<file path="src/rtl/nco_pkg.sv">
// Shared constants and helpers for the NCO clock generator.
// Pure definitions: no logic, no latency, no flow control.
package nco_pkg;

  localparam int NCH_MAX   = 16;
  localparam int ACC_W_MAX = 48;

  // Channel-select width; a single channel still gets a 1-bit select.
  function automatic int ch_w(input int n);
    return (n > 1) ? $clog2(n) : 1;
  endfunction

  // Reset step: quarter turn of the accumulator (f_clk/4).
  function automatic logic [ACC_W_MAX-1:0] def_step(input int acc_w);
    return ACC_W_MAX'(1) << (acc_w - 2);
  endfunction

  // Reset duty: half turn (50 % duty).
  function automatic logic [ACC_W_MAX-1:0] def_duty(input int acc_w);
    return ACC_W_MAX'(1) << (acc_w - 1);
  endfunction

endpackage

</file>
<file path="src/rtl/nco_channel.sv">
// One NCO channel: accumulator, shadow/active step+duty, compare and wrap tick; outputs registered (1 cycle).
// No backpressure; retunes are held pending until a wrap or disable. Optional offset via NCO_PHASE_OFS_EN.
module nco_channel
  import nco_pkg::*;
#(
  parameter int               ACC_W    = 32,
  parameter logic [ACC_W-1:0] DEF_STEP = ACC_W'(def_step(ACC_W)),
  parameter logic [ACC_W-1:0] DEF_DUTY = ACC_W'(def_duty(ACC_W))
) (
  input  logic             clk,
  input  logic             rst_n,
  input  logic             en,
  input  logic             sync_clr,
  input  logic             wr,
  input  logic [ACC_W-1:0] cfg_step,
  input  logic [ACC_W-1:0] cfg_duty,
`ifdef NCO_PHASE_OFS_EN
  input  logic [ACC_W-1:0] cfg_ofs,
`endif
  output logic             clk_out,
  output logic             tick,
  output logic             pend
);

  logic [ACC_W-1:0] acc;
  logic [ACC_W-1:0] step_act, duty_act;
  logic [ACC_W-1:0] step_sh, duty_sh;
  logic [ACC_W-1:0] clr_val;
  logic [ACC_W:0]   sum;
  logic             carry;
  logic             apply;

  assign sum   = {1'b0, acc} + {1'b0, step_act};
  assign carry = en & sum[ACC_W] & ~sync_clr;
  // A write landing on the apply edge wins: it stays pending for the next wrap.
  assign apply = pend & ~wr & (carry | ~en);

`ifdef NCO_PHASE_OFS_EN
  logic [ACC_W-1:0] ofs;

  always_ff @(posedge clk or negedge rst_n) begin
    if (!rst_n)  ofs <= '0;
    else if (wr) ofs <= cfg_ofs;
  end

  assign clr_val = ofs;
`else
  assign clr_val = '0;
`endif

  always_ff @(posedge clk or negedge rst_n) begin
    if (!rst_n) begin
      step_sh  <= DEF_STEP;
      duty_sh  <= DEF_DUTY;
      step_act <= DEF_STEP;
      duty_act <= DEF_DUTY;
      pend     <= 1'b0;
    end else if (wr) begin
      step_sh <= cfg_step;
      duty_sh <= cfg_duty;
      pend    <= 1'b1;
    end else if (apply) begin
      step_act <= step_sh;
      duty_act <= duty_sh;
      pend     <= 1'b0;
    end
  end

  always_ff @(posedge clk or negedge rst_n) begin
    if (!rst_n) begin
      acc     <= '0;
      clk_out <= 1'b0;
      tick    <= 1'b0;
    end else if (sync_clr) begin
      acc     <= clr_val;
      clk_out <= 1'b0;
      tick    <= 1'b0;
    end else if (en) begin
      acc     <= sum[ACC_W-1:0];
      clk_out <= (sum[ACC_W-1:0] >= duty_act);
      tick    <= carry;
    end else begin
      clk_out <= 1'b0;
      tick    <= 1'b0;
    end
  end

endmodule

</file>
<file path="src/rtl/nco_clk_gen.sv">
// Multi-channel NCO clock divider: decodes config writes per channel, fans out sync_clr; outputs registered (1 cycle).
// No backpressure. Macro NCO_PHASE_OFS_EN adds cfg_ofs, the per-channel phase loaded by sync_clr.
module nco_clk_gen
  import nco_pkg::*;
#(
  parameter int               NCH      = 4,
  parameter int               ACC_W    = 32,
  parameter logic [ACC_W-1:0] DEF_STEP = ACC_W'(def_step(ACC_W)),
  parameter logic [ACC_W-1:0] DEF_DUTY = ACC_W'(def_duty(ACC_W))
) (
  input  logic                   clk,
  input  logic                   rst_n,
  input  logic [NCH-1:0]         en,
  input  logic                   sync_clr,
  input  logic                   cfg_wr,
  input  logic [ch_w(NCH)-1:0]   cfg_ch,
  input  logic [ACC_W-1:0]       cfg_step,
  input  logic [ACC_W-1:0]       cfg_duty,
`ifdef NCO_PHASE_OFS_EN
  input  logic [ACC_W-1:0]       cfg_ofs,
`endif
  output logic [NCH-1:0]         clk_out,
  output logic [NCH-1:0]         tick,
  output logic [NCH-1:0]         cfg_pend
);

  localparam int CH_W = ch_w(NCH);

  // Selects beyond NCH-1 match no channel, so those writes drop silently.
  for (genvar i = 0; i < NCH; i++) begin : g_ch
    nco_channel #(
      .ACC_W    (ACC_W),
      .DEF_STEP (DEF_STEP),
      .DEF_DUTY (DEF_DUTY)
    ) u_ch (
      .clk      (clk),
      .rst_n    (rst_n),
      .en       (en[i]),
      .sync_clr (sync_clr),
      .wr       (cfg_wr && (cfg_ch == CH_W'(i))),
      .cfg_step (cfg_step),
      .cfg_duty (cfg_duty),
`ifdef NCO_PHASE_OFS_EN
      .cfg_ofs  (cfg_ofs),
`endif
      .clk_out  (clk_out[i]),
      .tick     (tick[i]),
      .pend     (cfg_pend[i])
    );
  end

endmodule

</file>
<file path="config.mk">
export PLATFORM = ihp-sg13g2
export DESIGN_NAME = nco_clk_gen
export DESIGN_NICKNAME = d
export VERILOG_FILES = /design/src/rtl/nco_pkg.sv /design/src/rtl/nco_channel.sv /design/src/rtl/nco_clk_gen.sv
export SDC_FILE = /design/constraint.sdc
export NUM_CORES = 1
export LEC_CHECK = 0
export BUFFER_PORTS_ARGS = -buffer_cell sg13g2_buf_2
export CORE_ASPECT_RATIO = 1.75
export CORE_UTILIZATION = 45
export DETAILED_ROUTE_END_ITERATION = 12
export SLEW_MARGIN = 25
export SYNTH_ARGS = -nofsm -noshare
export SYNTH_HDL_FRONTEND = slang
export SYNTH_SLANG_ARGS = --single-unit
</file>
<file path="constraint.sdc">
create_clock -name clk -period 3.2 [get_ports clk]
set_input_delay 0.64 -clock clk [delete_from_list [all_inputs] [get_ports clk]]
set_output_delay 0.64 -clock clk [all_outputs]
set_load 0.05 [all_outputs]
</file>
<file path="ihp-sg13g2_excerpts/config.mk">
# Excerpt of ihp-sg13g2/config.mk
# A value set with ?= is a default, which the design's own settings replace.
export DONT_USE_CELLS += \
sg13g2_lgcp_1 \
sg13g2_sighold \
sg13g2_slgcp_1 \
sg13g2_dfrbp_2
export CORE_MARGIN ?= 17.5
export PLACE_DENSITY ?= 0.65
export MIN_ROUTING_LAYER    ?= Metal2
export MAX_ROUTING_LAYER    ?= Metal5
</file>
<file path="ihp-sg13g2_excerpts/tech.lef">
# Excerpt of ihp-sg13g2/lef/sg13g2_tech.lef
LAYER Metal1
  TYPE ROUTING ;
  DIRECTION HORIZONTAL ;
  PITCH 0.42 ;
  WIDTH 0.16 ;
END Metal1
LAYER Metal2
  TYPE ROUTING ;
  DIRECTION VERTICAL ;
  PITCH 0.48 ;
  WIDTH 0.20 ;
END Metal2
LAYER Metal3
  TYPE ROUTING ;
  DIRECTION HORIZONTAL ;
  PITCH 0.42 ;
  WIDTH 0.20 ;
END Metal3
LAYER Metal4
  TYPE ROUTING ;
  DIRECTION VERTICAL ;
  PITCH 0.48 ;
  WIDTH 0.20 ;
END Metal4
LAYER Metal5
  TYPE ROUTING ;
  DIRECTION HORIZONTAL ;
  PITCH 0.42 ;
  WIDTH 0.20 ;
END Metal5
# Excerpt of ihp-sg13g2/lef/sg13g2_stdcell.lef
SITE CoreSite
  CLASS CORE ;
  SIZE 0.48 BY 3.78 ;
END CoreSite
</file>
<file path="ihp-sg13g2_excerpts/setRC.tcl">
# Excerpt of ihp-sg13g2/setRC.tcl
# Resistance in kohm and capacitance in pF, per um of wire. Final timing uses extracted values instead.
set_layer_rc -layer Metal2 -resistance 2.53519E-03 -capacitance 1.69121E-04
set_layer_rc -layer Metal3 -resistance 1.54329E-03 -capacitance 1.82832E-04
set_layer_rc -layer Metal4 -resistance 6.31424E-04 -capacitance 1.66454E-04
set_layer_rc -layer Metal5 -resistance 6.84051E-04 -capacitance 8.57431E-05
set_wire_rc -signal -resistance 2.07259E-03 -capacitance 1.73072E-04
set_wire_rc -clock -resistance 2.48603E-03 -capacitance 1.44812E-04
</file>
<file path="ihp-sg13g2_excerpts/cells.lib">
/* Excerpt of the cell library that the flow read, with its values unchanged. It holds, for a
   selection of cell families, the type with the most instances after synthesis. It also covers part
   of the worst setup path after synthesis. Delay tables are given for some arcs of that path, cut
   to the rows and columns near its slews and loads. Where several tables fit an arc's edges, the
   slowest sets its delay; tables that set no delay on this path are left out. The other tables are
   samples, cut to their first index points. Everything else is left out. */
/* ihp-sg13g2/lib/sg13g2_stdcell_typ_1p20V_25C.lib */
library (sg13g2_stdcell_typ_1p20V_25C) {
  delay_model : table_lookup;
  capacitive_load_unit (1,pf);
  leakage_power_unit : "1pW";
  time_unit : "1ns";
  voltage_unit : "1V";
  input_threshold_pct_fall : 50;
  input_threshold_pct_rise : 50;
  nom_temperature : 25;
  nom_voltage : 1.2;
  output_threshold_pct_fall : 50;
  output_threshold_pct_rise : 50;
  slew_lower_threshold_pct_fall : 20;
  slew_lower_threshold_pct_rise : 20;
  slew_upper_threshold_pct_fall : 80;
  slew_upper_threshold_pct_rise : 80;
  operating_conditions (sg13g2_stdcell_typ_1p20V_25C) {
    process : 1;
    temperature : 25;
    voltage : 1.2;
  }
  power_lut_template (POWER_7x7ds1) {
    variable_1 : input_transition_time;
    variable_2 : total_output_net_capacitance;
  }
  lu_table_template (TIMING_DELAY_7x7ds1) {
    variable_1 : input_net_transition;
    variable_2 : total_output_net_capacitance;
  }
  power_lut_template (passive_POWER_7x1ds1) {
    variable_1 : input_transition_time;
  }
  cell (sg13g2_a221oi_1) {
    area : 14.5152;
    pin (Y) {
      direction : "output";
      function : "!((A1*A2)+(B1*B2)+C1)";
      timing () {
        related_pin : "B2";
        timing_sense : negative_unate;
        timing_type : combinational;
        when : "(A1 * !A2 * B1 * !C1)";
        cell_fall (TIMING_DELAY_7x7ds1) {
          index_1 ("0.0186, 0.0966");
          index_2 ("0.001, 0.0234");
          values ( \
            "0.0498867, 0.144557", \
            "0.0800068, 0.18212" \
          );
        }
      }
    }
    pin (A1) {
      direction : "input";
      capacitance : 0.00296655;
      rise_capacitance : 0.00294125;
      fall_capacitance : 0.00299185;
    }
    pin (A2) {
      direction : "input";
      capacitance : 0.00300247;
      rise_capacitance : 0.00305076;
      fall_capacitance : 0.00295419;
    }
    pin (B1) {
      direction : "input";
      capacitance : 0.00292453;
      rise_capacitance : 0.00291621;
      fall_capacitance : 0.00293285;
    }
    pin (B2) {
      direction : "input";
      capacitance : 0.00302059;
      rise_capacitance : 0.00308525;
      fall_capacitance : 0.00295594;
    }
    pin (C1) {
      direction : "input";
      capacitance : 0.0028559;
      rise_capacitance : 0.00293337;
      fall_capacitance : 0.00277843;
    }
  }
  cell (sg13g2_buf_1) {
    area : 7.2576;
    cell_leakage_power : 110.317;
    pin (X) {
      direction : "output";
      function : "A";
    }
    pin (A) {
      direction : "input";
      capacitance : 0.00226339;
      rise_capacitance : 0.00229273;
      fall_capacitance : 0.00223405;
    }
  }
  cell (sg13g2_buf_8) {
    area : 23.5872;
    pin (X) {
      direction : "output";
      function : "A";
      timing () {
        related_pin : "A";
        timing_sense : positive_unate;
        timing_type : combinational;
        cell_fall (TIMING_DELAY_7x7ds1) {
          index_1 ("0.0186, 0.0966");
          index_2 ("0.001, 0.1872, 0.312");
          values ( \
            "0.0630408, 0.128584, 0.164302", \
            "0.100198, 0.166951, 0.202729" \
          );
        }
      }
    }
    pin (A) {
      direction : "input";
      capacitance : 0.00856578;
      rise_capacitance : 0.00870885;
      fall_capacitance : 0.00842272;
    }
  }
  cell (sg13g2_dfrbpq_1) {
    area : 48.9888;
    cell_leakage_power : 510.516;
    pin (Q) {
      direction : "output";
      function : "IQ";
    }
    pin (CLK) {
      direction : "input";
      capacitance : 0.00276968;
      rise_capacitance : 0.00296935;
      fall_capacitance : 0.00253673;
      internal_power () {
        rise_power (passive_POWER_7x1ds1) {
          index_1 ("0.0186, 0.0966, 0.174");
          values ( \
            "0.0110468, 0.0106605, 0.0106869" \
          );
        }
      }
    }
    pin (D) {
      direction : "input";
      capacitance : 0.00141962;
      rise_capacitance : 0.00140953;
      fall_capacitance : 0.00142972;
    }
    pin (RESET_B) {
      direction : "input";
      capacitance : 0.00508666;
      rise_capacitance : 0.00509659;
      fall_capacitance : 0.00507838;
    }
    ff (IQ,IQN) {
      clear : "RESET_B'";
      clocked_on : "CLK";
      next_state : "D";
    }
  }
  cell (sg13g2_mux2_1) {
    area : 18.144;
    cell_leakage_power : 246.339;
    pin (X) {
      direction : "output";
      function : "(!S*A0)+(S*A1)";
      internal_power () {
        related_pin : "S";
        rise_power (POWER_7x7ds1) {
          index_1 ("0.0186, 0.0966");
          index_2 ("0.001, 0.0234, 0.039");
          values ( \
            "0.00907677, 0.00945737, 0.00948487", \
            "0.00898543, 0.00934673, 0.00940513" \
          );
        }
      }
    }
    pin (A0) {
      direction : "input";
      capacitance : 0.00278055;
      rise_capacitance : 0.00282301;
      fall_capacitance : 0.00273808;
    }
    pin (A1) {
      direction : "input";
      capacitance : 0.00288461;
      rise_capacitance : 0.0029269;
      fall_capacitance : 0.00284232;
    }
    pin (S) {
      direction : "input";
      capacitance : 0.00505031;
      rise_capacitance : 0.00509659;
      fall_capacitance : 0.00500403;
    }
  }
  cell (sg13g2_o21ai_1) {
    area : 9.072;
    pin (Y) {
      direction : "output";
      function : "!((A1+A2)*B1)";
      timing () {
        related_pin : "A1";
        timing_sense : negative_unate;
        timing_type : combinational;
        cell_rise (TIMING_DELAY_7x7ds1) {
          index_1 ("0.0186, 0.0966, 0.174");
          index_2 ("0.001, 0.0234");
          values ( \
            "0.0668415, 0.223627", \
            "0.0953483, 0.256032", \
            "0.113884, 0.283765" \
          );
        }
      }
    }
    pin (A1) {
      direction : "input";
      capacitance : 0.00337155;
      rise_capacitance : 0.00346418;
      fall_capacitance : 0.00327892;
    }
    pin (A2) {
      direction : "input";
      capacitance : 0.0033406;
      rise_capacitance : 0.00352754;
      fall_capacitance : 0.00315366;
    }
    pin (B1) {
      direction : "input";
      capacitance : 0.00320963;
      rise_capacitance : 0.00329962;
      fall_capacitance : 0.00311964;
    }
  }
  cell (sg13g2_or4_1) {
    area : 14.5152;
    pin (X) {
      direction : "output";
      function : "(A+B+C+D)";
      timing () {
        related_pin : "B";
        timing_sense : positive_unate;
        timing_type : combinational;
        cell_fall (TIMING_DELAY_7x7ds1) {
          index_1 ("0.0186, 0.0966");
          index_2 ("0.001, 0.0234");
          values ( \
            "0.181325, 0.268258", \
            "0.207851, 0.294941" \
          );
        }
      }
    }
    pin (A) {
      direction : "input";
      capacitance : 0.00258785;
      rise_capacitance : 0.00260102;
      fall_capacitance : 0.00257468;
    }
    pin (B) {
      direction : "input";
      capacitance : 0.00249715;
      rise_capacitance : 0.00253225;
      fall_capacitance : 0.00246206;
    }
    pin (C) {
      direction : "input";
      capacitance : 0.00246439;
      rise_capacitance : 0.00251537;
      fall_capacitance : 0.00241342;
    }
    pin (D) {
      direction : "input";
      capacitance : 0.00238229;
      rise_capacitance : 0.00248657;
      fall_capacitance : 0.00227801;
    }
  }
}
</file>
# Use of the excerpt's cells after synthesis
# cell n total_area_um2
set synth_cell_usage {}
lappend synth_cell_usage {dfrbpq_1 652 31940.7}
lappend synth_cell_usage {mux2_1 518 9398.6}
lappend synth_cell_usage {buf_1 363 2634.5}
lappend synth_cell_usage {o21ai_1 213 1932.3}
lappend synth_cell_usage {a221oi_1 72 1045.1}
lappend synth_cell_usage {buf_8 33 778.4}
lappend synth_cell_usage {or4_1 11 159.7}
lappend synth_cell_usage {{other types (34)} 2171 21818.0}
lappend synth_cell_usage {total 4033 69707.2}

# Cell delays on the worst setup path before layout
# OpenSTA, ideal clock, no wires.
dict set report synth_path_start {
  path_kind {reg2reg}
  launch_clk_at_ns 0.0000
}
# cell arc edge_in_out input_slew_ns fanout load_cap_pF arc_delay_ns t_out_ns
set synth_path_arcs {}
lappend synth_path_arcs {dfrbpq_1 {CLK -> Q} {rise -> fall} 0.0000 1 0.0084 0.1635 0.1635}
lappend synth_path_arcs {buf_8 {A -> X} {fall -> fall} 0.0358 5 0.0192 0.0776 0.2411}
lappend synth_path_arcs {a22oi_1 {A2 -> Y} {fall -> rise} 0.0234 1 0.0039 0.0800 0.3211}
lappend synth_path_arcs {buf_4 {A -> X} {rise -> rise} 0.0732 4 0.0116 0.1088 0.4299}
lappend synth_path_arcs {or3_2 {B -> X} {rise -> rise} 0.0314 1 0.0087 0.0909 0.5207}
lappend synth_path_arcs {buf_8 {A -> X} {rise -> rise} 0.0347 5 0.0211 0.0716 0.5923}
lappend synth_path_arcs {a21oi_2 {A2 -> Y} {rise -> fall} 0.0248 1 0.0033 0.0478 0.6401}
lappend synth_path_arcs {o21ai_1 {A1 -> Y} {fall -> rise} 0.0377 1 0.0087 0.1281 0.7682}
lappend synth_path_arcs {buf_8 {A -> X} {rise -> rise} 0.1222 9 0.0331 0.1147 0.8829}
lappend synth_path_arcs {a221oi_1 {B2 -> Y} {rise -> fall} 0.0344 1 0.0036 0.0669 0.9498}
lappend synth_path_arcs {buf_4 {A -> X} {fall -> fall} 0.0716 5 0.0171 0.0991 1.0489}
lappend synth_path_arcs {or4_1 {B -> X} {fall -> fall} 0.0298 1 0.0029 0.1926 1.2416}
lappend synth_path_arcs {{[6 not listed]} - - - - - - -}
lappend synth_path_arcs {nor4_2 {B -> Y} {fall -> rise} 0.0868 3 0.0116 0.1925 2.1761}
lappend synth_path_arcs {a21o_2 {A1 -> X} {rise -> rise} 0.1608 1 0.0087 0.1600 2.3360}
lappend synth_path_arcs {buf_8 {A -> X} {rise -> rise} 0.0402 3 0.0170 0.0726 2.4087}
lappend synth_path_arcs {a21oi_2 {A2 -> Y} {rise -> fall} 0.0231 3 0.0116 0.0650 2.4737}
lappend synth_path_arcs {o21ai_1 {A2 -> Y} {fall -> rise} 0.0584 2 0.0087 0.1286 2.6023}
lappend synth_path_arcs {nand2_2 {A -> Y} {rise -> fall} 0.1249 1 0.0055 0.0658 2.6681}
lappend synth_path_arcs {nand2b_2 {B -> Y} {fall -> rise} 0.0475 1 0.0029 0.0302 2.6984}
lappend synth_path_arcs {a21o_2 {A2 -> X} {rise -> rise} 0.0264 1 0.0087 0.1065 2.8049}
lappend synth_path_arcs {buf_8 {A -> X} {rise -> rise} 0.0365 2 0.0260 0.0744 2.8792}
lappend synth_path_arcs {buf_16 {A -> X} {rise -> rise} 0.0272 9 0.1071 0.0812 2.9604}
lappend synth_path_arcs {buf_16 {A -> X} {rise -> rise} 0.0406 10 0.0510 0.0765 3.0369}
lappend synth_path_arcs {mux2_1 {S -> X} {rise -> fall} 0.0275 1 0.0014 0.1437 3.1806}
dict set report synth_capture {
  arrival_ns 3.1806
  required_time_ns 3.0775
  path_slack_ns -0.1032
}

==> qor.yml <==
r2r_cells: 30
dp.cells: 4391
switchingPower_mw: 12.6
cts-buffers-inserted: 99
via_per_inst: 6.37
hp-start: "g_ch[0].u_ch.duty_sh[31]$_DFFE_PN1P_"
yosys-top-cells-count: "dfrbpq_1 (652), mux2_1 (518), buf_1 (363)"
grt_usage_pct: 9.37
wl_metal3_um: 52600
die_height_um: 556
maxCapViolations: 0
n_antenna_cell: 0
num_tap_cells: 0
fill_cells: 8352
synth-main-ff-cell: "dfrbpq_1"
critical-path-slowest-cell: "and4_1"
stdcell_count: 4706
ioPinCount: 86
worst-path-buf-inv: 12
status: "finished with violations"
wl_um: 136000
routed.top_layer: "Metal5"
grt_pass1_wl_um: 206000
antenna_found_initial: 0
setup_violations: 204
hold_viol: 0
slew_viol_final: 0
syn_area_um2: 69700
grt_pass1_vias: 28800
crit_type: "register to register"
synth_area_leaders: "dfrbpq_1 (46%), mux2_1 (13%), xnor2_1 (4.6%)"
yosys.area_share.simple_pct: 15.8
drtAntennaViolNets: 0
worst_pin_slew_ns: 0.376
maxSlewHeadroom_pct: 85.0
avgSynthCellArea_um2: 17.3
final_nets: 4767
fin_ws_ns: -0.402
r2r_start: "g_ch[3].u_ch.acc[5]$_DFFE_PN0P_"
ir_drop_mv: 8.99
initial_core_util_pct: 45.3
wl_metal2_um: 75600
wire_per_inst_um: 28.9
endpoint_kind: "register"
hold_depth: 2
clock_skew_ns: 0.0208
grt_setup_unrepaired: "yes"
synth-seq-area-share_pct: 45.8
cpPeakStageDelay_ns: 0.23
crit_cells: 30
timing.hold.ws_ns: 0.283
startpoint: "g_ch[3].u_ch.acc[5]$_DFFE_PN0P_"
synth_xor_area_share_pct: 7.20
crit_fanout: 5
regToRegSetupSlack_ns: -0.40
metal4_length_um: 7630
fmax_ghz: 0.278
rows: 137
clock-sinks: 652
cp_data_arrival_time_ns: 3.81
ys_warn_count: 1
startpoint_type: "register"
clk_latency_ns: 0.35
place.gp.congestion: 0.485
synth_seq_cells: 652
grt-ovfl-total: 0
clockPowerShare_pct: 18.9
grt_max_degree: 17
area_growth_pct: 15.0
final.min_clock_period_ns: 3.60
clk_pin_slew_ns: 0.02
crit_required_ns: 3.41
pwr-share-seq_pct: 41.3
synth.net_count: 4107
drc: 0
final-seq-area_um2: 32000
synth_comb_area_leader: "simple AND/OR/NAND/NOR gates"
numPortBuffers: 85
tns_ns: -49.74
min_path_type: "register to register"
clockBufferDepth: 3
synth_top_area_share_pct: 45.8
yosysMostFrequentCell: "dfrbpq_1"
yosysUniqueCellTypes: 41
muxShareOfSynthArea_pct: 13.5
swShare_pct: 31.2
die_w_um: 333
p_leak_nw: 5190
synth_top_cell_by_area: "dfrbpq_1"
core_area_um2: 154000
cts_tree: "built"
period_share_pct: 113
die_area_um2: 185000
fin_total_pwr_mw: 40.4
path_delay_family: "simple AND/OR/NAND/NOR gates"
power_frac_comb_pct: 39.8
first_pass_iters: 5
synth-compound-area-share_pct: 8.91
internal-power_mw: 27.8
dp.final_hpwl_um: 105000
fanout_violations: 1
synth_cells: 4033
power_density_nw_per_um2: 505
vias: 30000
htreeDepth: 4
violations: "max-fanout violations, negative setup slack"
crit_top_cell: "buf_1"
root_buffer: "buf_16"
multi_input_area_um2: 32000
final_layout_size_suffix_gt1_share_pct: 10.0
drtIter0Drc: 1797
==> per-stage QoR <==
step | setup slack (ns) | instance area, um2 | util, %
finish | -0.402 | 80100 | 52.1
global route | -0.652 | 80100 | 52.1
CTS | -0.288 | 79500 | 51.6
detailed placement | -0.321 | 71900 | 46.7
global placement | -0.268 | 71900 | 46.7
floorplan | -0.0924 | 69700 | -
==> layout make-up <==
type | instances | area share, %
sequential | 652 | 39.9
clock inverter | 1 | 0.0136
clock buffer | 113 | 6.40
inverter | 142 | 0.965
multi-input combinational | 2713 | 39.9
timing repair buffer | 1085 | 12.8
==> cells by family after synthesis <==
family | Yosys count
AOI/OAI and AO/OA | 597
xor gates and xnor gates | 346
buffers and inverters | 668
DFF | 652
muxes | 518
and+or+nand+nor | 1252
==> power groups by stage <==
stage	clock network (mW)	registers, mW	logic, mW
6_report	7.65	16.7	16.1
5_1_grt	7.98	17.0	17.7
4_1_cts	7.68	16.7	15.7
3_5_place_dp	0	16.7	14.8
3_3_place_gp	0	16.7	14.6
2_1_floorplan	0	15.4	12.4
==> per-layer routing <==
layer   up-vias  GRT usage [%]
Metal4        2          0.412
Metal5        -              0
Metal3     1023           13.0
Metal1    15400              -
Metal2    13500           25.4
==> final timing paths <==
| check | endpoint |
|---|---|
| setup / recovery | g_ch[3].u_ch.clk_out$_DFF_PN0_ |
| hold / removal | g_ch[0].u_ch.duty_sh[31]$_DFFE_PN1P_ |
| setup reg to reg | g_ch[3].u_ch.clk_out$_DFF_PN0_ |
| hold reg to reg | g_ch[0].u_ch.duty_sh[31]$_DFFE_PN1P_ |
| max in group asynchronous | g_ch[1].u_ch.step_act[4]$_DFFE_PN0P_ |
| min in group asynchronous | g_ch[3].u_ch.acc[7]$_DFFE_PN0P_ |
==> layout by cell type (no fill, tap or decap), types with 13 or more instances in the layout <==
cell,count
a21o_1,64
a21oi_1,169
a21oi_2,20
a221oi_1,72
a22oi_1,53
and2_1,63
and3_1,29
buf_1,833
buf_16,153
buf_2,172
buf_4,13
buf_8,27
dfrbpq_1,637
dfrbpq_2,15
inv_1,142
mux2_1,518
nand2_1,233
nand2b_1,59
nand3_1,113
nand3b_1,23
nand4_1,54
nor2_1,324
nor2b_1,52
nor3_1,92
nor4_1,17
nor4_2,23
o21ai_1,213
or2_1,85
or3_1,22
xnor2_1,223
xor2_1,123
==> tightest hold or removal path, cell delays in order (launching register included) <==
cell and delay [ns]:
dfrbpq_1 0.17, nand2_1 0.04, o21ai_1 0.04
==> state kept, by name, summed over array words and instances, names as in the netlist <==
name,flops
g_ch.u_ch.acc,128
g_ch.u_ch.clk_out,4
g_ch.u_ch.duty_act,128
g_ch.u_ch.duty_sh,128
g_ch.u_ch.pend,4
g_ch.u_ch.step_act,128
g_ch.u_ch.step_sh,128
g_ch.u_ch.tick,4
==> what timing repair did <==
action,in CTS,in global routing
pin swaps,127,97
gates resized for setup,137,47
hold buffers,0,0
setup endpoints to repair,261,278
setup buffers,165,76
Power figures use the tool's default switching activity.
